`config.mk`:
```
export PLATFORM = ihp-sg13g2
export DESIGN_NAME = rr_stream_mux_flat
export DESIGN_NICKNAME = d
export VERILOG_FILES = /design/src/rtl/rr_stream_mux_pkg.sv /design/src/rtl/rr_stream_mux_if.sv /design/src/rtl/rr_stream_mux_arbiter.sv /design/src/rtl/rr_stream_mux.sv /design/src/flat_wrapper.sv
export SDC_FILE = /design/constraint.sdc
export NUM_CORES = 1
export LEC_CHECK = 0
export ABC_AREA = 1
export BUFFER_PORTS_ARGS = -buffer_cell sg13g2_buf_2
export CAP_MARGIN = 15
export CORE_MARGIN = 24
export CORE_UTILIZATION = 35
export CTS_BUF_LIST = sg13g2_buf_4 sg13g2_buf_8
export CTS_CLUSTER_SIZE = 4
export DETAILED_ROUTE_END_ITERATION = 10
export GPL_ROUTABILITY_DRIVEN = 0
export GPL_TIMING_DRIVEN = 0
export PLACE_DENSITY = 0.76
export SLEW_MARGIN = 20
export SYNTH_ARGS = -nofsm -noshare
export SYNTH_HDL_FRONTEND = slang
export SYNTH_SLANG_ARGS = --single-unit
```
`constraint.sdc`:
```
create_clock -name clk -period 1.8 [get_ports clk]
set_clock_uncertainty 0.05 [all_clocks]
set_input_delay 0.09 -clock clk [delete_from_list [all_inputs] [get_ports clk]]
set_output_delay 0.09 -clock clk [all_outputs]
set_load 0.05 [all_outputs]
```
`src/rtl/rr_stream_mux_pkg.sv`:
```
// Shared constants for the round-robin stream multiplexer: mode encodings and
// default channel geometry.
package mux_pkg;

    typedef enum logic {
        MODE_FIXED = 1'b0,
        MODE_RR    = 1'b1
    } mode_e;

    localparam int DEFAULT_WIDTH = 32;
    localparam int DEFAULT_NCH   = 4;

endpackage

```
`src/rtl/rr_stream_mux_if.sv`:
```
// Handshake bundle between N producers, the consumer and the multiplexer.
// The mux side uses the slave modport; the environment uses the master modport.
interface rr_stream_mux_if
    import mux_pkg::*;
#(
    parameter int WIDTH = DEFAULT_WIDTH,
    parameter int NCH   = DEFAULT_NCH
);
    localparam int SELW = $clog2(NCH);

    logic                   mode;
    logic [SELW-1:0]        sel;
    logic [NCH-1:0]         in_valid;
    logic [NCH*WIDTH-1:0]   in_data;
    logic [NCH-1:0]         in_ready;
    logic                   out_valid;
    logic [WIDTH-1:0]       out_data;
    logic [SELW-1:0]        out_ch;
    logic                   out_ready;

    modport slave (
        input  mode, sel, in_valid, in_data, out_ready,
        output in_ready, out_valid, out_data, out_ch
    );

    modport master (
        output mode, sel, in_valid, in_data, out_ready,
        input  in_ready, out_valid, out_data, out_ch
    );

endinterface

```
`src/rtl/rr_stream_mux_arbiter.sv`:
```
// Combinational round-robin arbiter: grants the first requester found when
// searching upward from ptr, wrapping modulo NCH.
module rr_arbiter #(
    parameter  int NCH  = 4,
    localparam int SELW = $clog2(NCH)
) (
    input  logic [NCH-1:0]  req,
    input  logic [SELW-1:0] ptr,
    input  logic            en,
    output logic [NCH-1:0]  gnt,
    output logic [SELW-1:0] gnt_idx
);

    logic found;
    int   idx;

    // NOTE: every output of this block gets a default before any branch, so no latch is inferred.
    always_comb begin
        gnt     = '0;
        gnt_idx = '0;
        found   = 1'b0;
        idx     = 0;
        if (en) begin
            for (int k = 0; k < NCH; k++) begin
                idx = (int'(ptr) + k) % NCH;
                if (!found && req[idx]) begin
                    found        = 1'b1;
                    gnt[idx]     = 1'b1;
                    gnt_idx      = SELW'(idx);
                end
            end
        end
    end

endmodule

```
`src/rtl/rr_stream_mux.sv`:
```
// Registered N:1 stream multiplexer with fixed-select and round-robin modes,
// a one-deep output register and full valid/ready back-pressure.
module rr_stream_mux
    import mux_pkg::*;
#(
    parameter  int WIDTH = DEFAULT_WIDTH,
    parameter  int NCH   = DEFAULT_NCH,
    localparam int SELW  = $clog2(NCH)
) (
    input  logic             clk,
    input  logic             reset,
    rr_stream_mux_if.slave   bus
);

    logic [SELW-1:0]  ptr;
    logic             out_valid_q;
    logic [WIDTH-1:0] out_data_q;
    logic [SELW-1:0]  out_ch_q;

    logic             load_ok;
    logic             sel_in_range;
    logic             fix_ok;
    logic             rr_mode;
    logic [NCH-1:0]   arb_gnt;
    logic [SELW-1:0]  arb_idx;
    logic             grant;
    logic [SELW-1:0]  gidx;
    logic [NCH-1:0]   in_ready_c;

    // Slot is free when empty or being drained this same cycle.
    assign load_ok      = !out_valid_q || bus.out_ready;
    assign rr_mode      = (bus.mode == MODE_RR);
    assign sel_in_range = (int'(bus.sel) < NCH);
    assign fix_ok       = load_ok && sel_in_range && bus.in_valid[bus.sel];

    rr_arbiter #(.NCH(NCH)) u_arb (
        .req     (bus.in_valid),
        .ptr     (ptr),
        .en      (load_ok && rr_mode && !reset),
        .gnt     (arb_gnt),
        .gnt_idx (arb_idx)
    );

    always_comb begin
        grant      = 1'b0;
        gidx       = '0;
        in_ready_c = '0;
        if (!reset) begin
            if (rr_mode) begin
                grant = |arb_gnt;
                gidx  = arb_idx;
            end else if (fix_ok) begin
                grant = 1'b1;
                gidx  = bus.sel;
            end
        end
        if (grant) in_ready_c[gidx] = 1'b1;
    end

    // NOTE: state uses non-blocking assignments so every register samples pre-edge values.
    // NOTE: the data register is reset too, because out_data must read 0 after reset.
    always_ff @(posedge clk or posedge reset) begin
        if (reset) begin
            out_valid_q <= 1'b0;
            out_data_q  <= '0;
            out_ch_q    <= '0;
            ptr         <= '0;
        end else if (grant) begin
            out_valid_q <= 1'b1;
            out_data_q  <= bus.in_data[int'(gidx)*WIDTH +: WIDTH];
            out_ch_q    <= gidx;
            if (rr_mode) ptr <= (int'(gidx) == NCH-1) ? '0 : gidx + 1'b1;
        end else if (out_valid_q && bus.out_ready) begin
            out_valid_q <= 1'b0;
        end
    end

    assign bus.in_ready  = in_ready_c;
    assign bus.out_valid = out_valid_q;
    assign bus.out_data  = out_data_q;
    assign bus.out_ch    = out_ch_q;

endmodule

```
`src/flat_wrapper.sv`:
```
// flat-port wrapper written by rule: the top's interface ports become plain ports
module rr_stream_mux_flat import mux_pkg::*;
#(
    parameter  int WIDTH = DEFAULT_WIDTH,
    parameter  int NCH   = DEFAULT_NCH,
    localparam int SELW  = $clog2(NCH)
)
  (clk, reset, bus_mode, bus_sel, bus_in_valid, bus_in_data, bus_out_ready, bus_in_ready, bus_out_valid, bus_out_data, bus_out_ch);
  rr_stream_mux_if #(.WIDTH(WIDTH), .NCH(NCH)) bus_i ();
  input  logic clk;
  input  logic reset;
  input wire logic [$bits(bus_i.mode)-1:0] bus_mode;
  input wire logic [$bits(bus_i.sel)-1:0] bus_sel;
  input wire logic [$bits(bus_i.in_valid)-1:0] bus_in_valid;
  input wire logic [$bits(bus_i.in_data)-1:0] bus_in_data;
  input wire logic [$bits(bus_i.out_ready)-1:0] bus_out_ready;
  output wire logic [$bits(bus_i.in_ready)-1:0] bus_in_ready;
  output wire logic [$bits(bus_i.out_valid)-1:0] bus_out_valid;
  output wire logic [$bits(bus_i.out_data)-1:0] bus_out_data;
  output wire logic [$bits(bus_i.out_ch)-1:0] bus_out_ch;
  assign bus_i.mode = bus_mode;
  assign bus_i.sel = bus_sel;
  assign bus_i.in_valid = bus_in_valid;
  assign bus_i.in_data = bus_in_data;
  assign bus_i.out_ready = bus_out_ready;
  assign bus_in_ready = bus_i.in_ready;
  assign bus_out_valid = bus_i.out_valid;
  assign bus_out_data = bus_i.out_data;
  assign bus_out_ch = bus_i.out_ch;
  rr_stream_mux #(.WIDTH(WIDTH), .NCH(NCH)) u_core (.clk(clk), .reset(reset), .bus(bus_i));
endmodule
```
==> results of run 1 <==
registers in the layout, summed over array words and instances, names as in the netlist:
register / count
u_core.bus.out_data: 32
u_core.bus.out_ch: 2
u_core.ptr: 2
u_core.bus.out_valid: 1
critical path: stages, from the launching register on:
cell	delay, ps
dfrbpq_2	210
buf_8	80
buf_16	70
xnor2_1	110
nand2_1	60
nand2_2	120
buf_1	110
nand2_1	60
nand3_1	130
buf_1	110
nand2_2	50
nand2b_2	90
buf_16	110
nor2_2	100
buf_8	120
buf_16	80
layout by cell type (no fill, tap or decap), drive strengths merged:
master  synthesis  layout
a21oi           3       3
buf            33     290
dfrbpq         37      37
inv            33      36
nand2          63      63
nand2b         34      34
nand3         113     113
nand3b          1       1
nand4           2       2
nor2           53      53
nor2b          85      85
nor3           18      18
o21ai           4       4
xnor2           1       1
xor2            1       1
cells by family after synthesis:
group / after synthesis / share of synthesized area
xor gates and xnor gates: 2 / 0.005049
and+or+nand+nor: 369 / 0.5661
DFF: 37 / 0.3152
buffers and inverters: 66 / 0.1007
AOI/OAI and AO/OA: 7 / 0.01294
what timing repair did:
item / in CTS / in global routing
resized for setup: 85 / 88
pin swaps: 14 / 36
setup buffers: 25 / 23
setup endpoints to repair: 40 / 40
final cells by class:
type / instances / area share
clock inverter: 3 / 0.001785
sequential: 37 / 0.1983
clock buffer: 9 / 0.01428
timing repair buffer: 251 / 0.3193
multi-input combinational: 378 / 0.3830
buffer: 30 / 0.06208
inverter: 33 / 0.02122
per-layer routing:
layer / GRT usage / up-vias / part of all wire
Metal1: - / 2089 / -
Metal2: 0.2222 / 1963 / 0.49
Metal3: 0.1570 / 170 / 0.47
Metal4: 0.003055 / 0 / 0.048
Metal5: 0 / - / 0
final timing paths:
check	slack, ps	cells past startpoint	end
setup / recovery	-190	15	bus_in_ready[2]
hold / removal	20	4	u_core.bus.out_valid
setup reg to reg	-170	19	u_core.bus.out_data[8]
hold reg to reg	250	2	u_core.bus.out_ch[1]
max in group asynchronous	910	5	u_core.bus.out_data[26]
min in group asynchronous	170	3	u_core.bus.out_data[7]
power breakdown:
| group | internal [mW] | switching [mW] |
|---|---|---|
| logic | 2.01 | 2.27 |
| registers | 1.65 | 0.126 |
| clock network | 0.189 | 0.220 |
==> results.ini, run 1 <==
[worst_setup_path]
crit_path_start=u_core.ptr[0]
cp_max_fo=8
r2r-start=u_core.ptr[0]
worst_ep_required_time_ps=1660
cp.arrival_ps=1850
path_class=flip-flop to output pin
cp-start-kind=flip-flop
cp-end-kind=output pin

[global_routing]
grt_first_pass_wirelength_um=31720
grt_util_all_layers=0.09376
antenna_found_initial=0
grt-ovfl-total=0
grt_pass1_vias=4188
grt_max_degree=9

[drt]
route.metal4.wl_um=1098
drtIter0Drc=247
drc=0
vias=4222
dr.pass1.iters=4
ant_nets=0
drt-metal2-wl_um=11030
avgViaCountPerCell=5.698
metal3_length_um=10590
wl_um=22710
routedWlPerCell_um=30.65

[cells_and_area]
fill_cells=923
num_antenna_cells=0
regArea_um2=1814
postLayoutCoreUtil=0.5722
stdcell_count=741
nNetsFinal=878
multi_input_area_um2=3504
area_growth_pct=59.10
drive_gt1_frac=0.4494
post-route-cell-area_um2=9148

[logic_synthesis]
yosys.area.top_type_share=0.3152
yosysTopAreaCell=dfrbpq_1
post-synth-top-count-cell=nand3_1
ys_seq_elements=37
synth_nets=619
synth_area_um2=5750
syn_area_per_cell_um2=11.95
ys_seq_area_frac=0.3152
synth_ff_type=dfrbpq_1
synth.distinct_cells=25
synth_common_cells=nand3_1 (113), nor2b_1 (76), nor2_1 (52), nand2_1 (44), dfrbpq_1 (37)
synth_cells=481
synthTopCellsByArea=dfrbpq_1 (32%), nand3_1 (18%), nor2b_1 (12%)
yosys_warnings=1

[flow_run]
maxCapViolations=0

[timing]
hold_violations=0
min_period_ps=1988
drv_fanout=0
max_freq_ghz=0.5031
slew_headroom=0.8928
finalWorstSetupSlack_ps=-187.7
setup-tns-final_ps=-4492
rsz0062_at_grt=true
worst_pin_slew_ps=268.8
finalCritPeriodShare=1.104
finalMaxSlewViolations=0
setup-violations-final=37
whs_ps=19.30

[power_and_ir_drop]
power.density_nw_per_um2=707.6
vdd_drop_max_uv=9507
power_mw=6.473
p_leak_nw=508.0

[status]
outcome=finished with violations
violations=setup timing

[clock_tree]
cts.sinks=37
cts_max_path_buffers=2
root_buffer=buf_4
hold_buffers=0
clk_latency_ps=230
cts_made_buffers=9
h-tree-depth=3
cts.clk_slew.worst_paths_ps=50
cts_tree=done

[worst_hold_path]
hold_start=bus_out_ready
hold_class=primary input to flip-flop

[die]
die_w_um=176.2
io_pins=177
core_um2=15990
initial_core_util=0.3597
tap_cells=0
placement_rows=33
die-area_um2=31040
die-height_um=176.2

[placed_design]
port_buffers=176
hpwl_um=18380
place_worst_setup_slack_ps=-623.3
post_dp_cell_area_um2=7602
dp.cells=692

Note: power is estimated with default switching activity, not from simulation.
==> run 2: changes to the inputs <==
- PLACE_DENSITY: 0.76 -> not set
==> run 2 against run 1 <==
The flow still finishes with violations (setup timing). Highest routed layer is now Metal5. Total power is 0.59% higher. Sequential power hardly changed. Die area stayed put. First-iteration DRC count is 13% higher.
==> results.ini, run 2 (synthesis gave the netlist of run 1 again) <==
[placed_design]
dp.cells=692
place_worst_setup_slack_ps=-654.7
port_buffers=176
hpwl_um=18290

[worst_hold_path]
hold_start=bus_out_ready
min_to=u_core.bus.out_valid
worstHoldPathCells=4
hold_class=primary input to flip-flop

[clock_tree]
clk_latency_ps=230
cts.clk_slew.worst_paths_ps=40
cts_tree=done
cts_max_path_buffers=2
h-tree-depth=3
root_buffer=buf_4
cts.sinks=37
cts_made_buffers=9

[die]
core_um2=15990
initial_core_util=0.3597
io_pins=177
placement_rows=33
die-height_um=176.2
die_w_um=176.2
tap_cells=0
die-area_um2=31040

[worst_setup_path]
r2r-start=u_core.ptr[0]
rr_worst_depth=20
cp-start-kind=flip-flop
path_cells=buf_8 > buf_16 > xor2_1 > buf_1 > buf_1 > buf_1 > nand3_1 > nand2_1 > nor2_2 > a21oi_2 > nor2_2 > buf_8 > buf_16 > buf_16 > nor2_2 > buf_8
worst_ep_required_time_ps=1660
r2r_end=u_core.bus.out_data[28]
cp-end-kind=output pin
slowest_stage=dfrbpq_2
cp_max_fo=8
path_class=flip-flop to output pin
cp.arrival_ps=1720
max_stage_delay_ps=210
r2r_slack_ps=-50

[cells_and_area]
nNetsFinal=882
drive_gt1_frac=0.4470
area_growth_pct=60.40
layout.cells.most_common=buf_2
final_cell_mix=buf_2 (196), nand3_1 (113), nor2b_1 (66)
num_antenna_cells=0
stdcell_count=745
largest_reg_flops=32

[timing]
min_period_ps=1862
worst_pin_slew_ps=282.5
finalMaxSlewViolations=0
setup-violations-final=32
slew_headroom=0.8873
finalWorstSetupSlack_ps=-61.86
max_freq_ghz=0.5371
whs_ps=26.02
finalCritPeriodShare=1.034
drv_fanout=0
setup-tns-final_ps=-743.8
hold_violations=0
rsz0062_at_grt=true

[flow_run]
maxCapViolations=0

[global_routing]
grt_pass1_vias=4201
grt_max_degree=9
antenna_found_initial=0
grt-ovfl-total=0
grt_util_all_layers=0.09404
grt_first_pass_wirelength_um=31720

[power_and_ir_drop]
p_leak_nw=502.9
power.density_nw_per_um2=706.0
vdd_drop_max_uv=8952
power_mw=6.511

[status]
outcome=finished with violations
violations=setup timing

[drt]
routedWlPerCell_um=30.75
avgViaCountPerCell=5.626
vias=4191
wl_um=22910
dr.pass1.iters=4
drtIter0Drc=278
ant_nets=0
drc=0

[run 2: worst max path at each step]
stage	from	endpoint	slack (ps)
after floorplan	u_core.ptr[0]	u_core.bus.out_data[4]	50
after global placement	reset	u_core.bus.out_data[3]	-230
after detailed placement	u_core.ptr[0]	u_core.bus.out_data[8]	-650
after CTS	u_core.ptr[0]	bus_in_ready[0]	-70
after global routing	u_core.ptr[0]	bus_in_ready[0]	-170
final	u_core.ptr[0]	bus_in_ready[0]	-60
[run 2: metrics by stage]
step	cell area, µm²	util
finish	9223	0.5769
global route	9223	0.5769
CTS	8432	0.5274
detailed placement	7602	0.4755
global placement	7348	0.4597
floorplan	5752	-
[run 2: worst max-delay path, delay by kind of cell (launching register included)]
kind | cells | cell delay (ps)
AOI/OAI and AO/OA | 1 | 90
buffers and inverters | 9 | 710
xor gates and xnor gates | 1 | 130
and+or+nand+nor | 5 | 360
DFF | 1 | 210
[run 2: metal layers]
layer | global-route usage | wire [µm]
Metal4 | 0.003346 | 1108
Metal2 | 0.2262 | 11300
Metal3 | 0.1547 | 10480
Metal5 | 0 | 20
[run 2: power by group]
group	switching [mW]	internal (mW)
logic	2.28	2.04
clock network	0.219	0.189
registers	0.127	1.65
total	2.63	3.88
[run 2: layout make-up]
| cell class | count | area, µm² |
|---|---|---|
| Fill cell | 918 | 6764 |
| Multi-Input combinational cell | 378 | 3507 |
| Timing Repair Buffer | 255 | 2916 |
| Sequential cell | 37 | 1814 |
| Buffer | 30 | 647.7 |
| Inverter | 33 | 190.5 |
| Clock buffer | 9 | 130.6 |
| Clock inverter | 3 | 16.33 |
[run 2: repair_timing]
item | CTS | global route
hold buffers | 0 | 0
resized for setup | 84 | 87
setup buffers | 26 | 24
pin swaps | 19 | 31
endpoints found under the setup margin | 40 | 41
==> run 3: changes to the inputs <==
- MAX_ROUTING_LAYER: not set -> Metal4
==> run 3 against run 2 <==
Global-route usage is 3.7 points higher. Critical path depth unchanged. Flip-flop and latch count stayed put. The run still ends with setup timing unresolved. Setup slack got worse by 1.8 ps. Clock-buffer cell count did not move. Non-clock buffer count grew 2. Die area stayed put.
==> results.ini, run 3 (synthesis gave the netlist of run 1 again) <==
[global_routing]
grt_first_pass_wirelength_um=31820
antenna_found_initial=0
grt-ovfl-total=0
grt_max_degree=9
grt_pass1_vias=4240
grt_util_all_layers=0.1306

[placed_design]
port_buffers=176
dp.cells=692
place_worst_setup_slack_ps=-654.7
hpwl_um=18290
post_dp_cell_area_um2=7602

[drt]
drtIter0Drc=255
drc=0
avgViaCountPerCell=5.652
dr.pass1.iters=5
wl_um=22880
ant_nets=0
routedWlPerCell_um=30.63
vias=4222

[timing]
min_period_ps=1864
setup-violations-final=34
max_freq_ghz=0.5366
worst_pin_slew_ps=285.4
finalWorstSetupSlack_ps=-63.68
whs_ps=27.73
finalCritPeriodShare=1.035
rsz0062_at_grt=true
hold_violations=0
slew_headroom=0.8862
drv_fanout=0
finalMaxSlewViolations=0

[clock_tree]
cts_made_buffers=9
clk_latency_ps=230
hold_buffers=0
cts.sinks=37
cts.clk_slew.worst_paths_ps=40
h-tree-depth=3
cts_max_path_buffers=2
root_buffer=buf_4
cts_tree=done

[power_and_ir_drop]
swShare=0.4033
combPwrFrac=0.664
p_leak_nw=502.0
p_clk_frac=0.063
intPower_mw=3.898
p_sw_mw=2.635
vdd_drop_max_uv=15140
seq_power_share=0.273
power_mw=6.533
power.density_nw_per_um2=706.7

[die]
core_um2=15990
io_pins=177
placement_rows=33
initial_core_util=0.3597
die-height_um=176.2
tap_cells=0
die_w_um=176.2
die-area_um2=31040

[cells_and_area]
area_growth_pct=60.78
stdcell_count=747
layout.cells.most_common=buf_2
regArea_um2=1814
final_cell_mix=buf_2 (194), nand3_1 (113), nor2b_1 (69)
largest_reg_flops=32
drive_gt1_frac=0.4444
fill_cells=918
nNetsFinal=884
num_antenna_cells=0
multi_input_area_um2=3496
post-route-cell-area_um2=9244

[worst_setup_path]
cp.arrival_ps=1720
cp-end-kind=output pin
path_class=flip-flop to output pin
r2r-start=u_core.ptr[0]
slowest_stage=dfrbpq_2
cp_max_fo=8
worst_ep_required_time_ps=1660
cp-start-kind=flip-flop
max_stage_delay_ps=200
crit_path_start=u_core.ptr[0]
path_cells=buf_8 > buf_16 > nand2_1 > nand2_2 > nand2_1 > nand2_2 > buf_1 > nor3_2 > nor2_2 > a21oi_2 > nor2_2 > buf_8 > buf_16 > buf_16 > nor2_2 > buf_8

[worst_hold_path]
hold_start=bus_out_ready
hold_class=primary input to flip-flop

[flow_run]
maxCapViolations=0

[status]
violations=setup timing
outcome=finished with violations

==> run 3: critical path, delay by kind of cell (launching register included) <==
| family | cells | cell delay (ps) |
|---|---|---|
| AOI/OAI and AO/OA | 1 | 90 |
| DFF | 1 | 200 |
| buffers and inverters | 7 | 590 |
| and+or+nand+nor | 8 | 610 |
==> run 3: final cells by class <==
type,count,share of cell area
clock buffer,9,0.01413
sequential,37,0.1963
clock inverter,3,0.001766
multi-input combinational,378,0.3782
inverter,33,0.02061
timing repair buffer,256,0.3201
buffer,31,0.06889
==> run 3: power groups by stage <==
stage	Sequential (mW)	Clock, mW	Combinational (mW)
2_1_floorplan	2.38	0	1.59
3_5_place_dp	1.79	0	3.21
6_report	1.78	0.412	4.34
5_1_grt	1.81	0.453	4.60
4_1_cts	1.78	0.421	3.71
3_3_place_gp	1.78	0	3.03
==> run 3: what timing repair did <==
item	in CTS	in global routing
gates resized for setup	84	86
setup endpoints to repair	40	41
setup buffers	26	26
pin swaps	19	31
==> run 3: stage by stage <==
step,setup TNS (ps),utilization
2_1_floorplan,0,-
3_3_place_gp,-5882,0.4597
3_5_place_dp,-18220,0.4755
4_1_cts,-223.4,0.5274
5_1_grt,-4843,0.5783
6_report,-1033,0.5783
==> run 3: per-layer routing <==
layer   wire (µm)  up-vias  global-route usage
Metal5          0        -                   -
Metal4       1044        0            0.003346
Metal3      10570      175              0.1548
Metal2      11270     1945              0.2265
Metal1          -     2102                   -
==> run 3: path summary, 6_finish.rpt <==
kind | to | slack, ps | cells after the start
worst max-delay path | bus_in_ready[0] | -60 | 16
worst max register to register | u_core.bus.out_data[3] | -60 | 20
worst min-delay path | u_core.bus.out_valid | 30 | 4
max in group asynchronous | u_core.bus.out_data[2] | 1090 | 4
worst min register to register | u_core.bus.out_ch[1] | 260 | 2
min in group asynchronous | u_core.bus.out_data[6] | 40 | 2
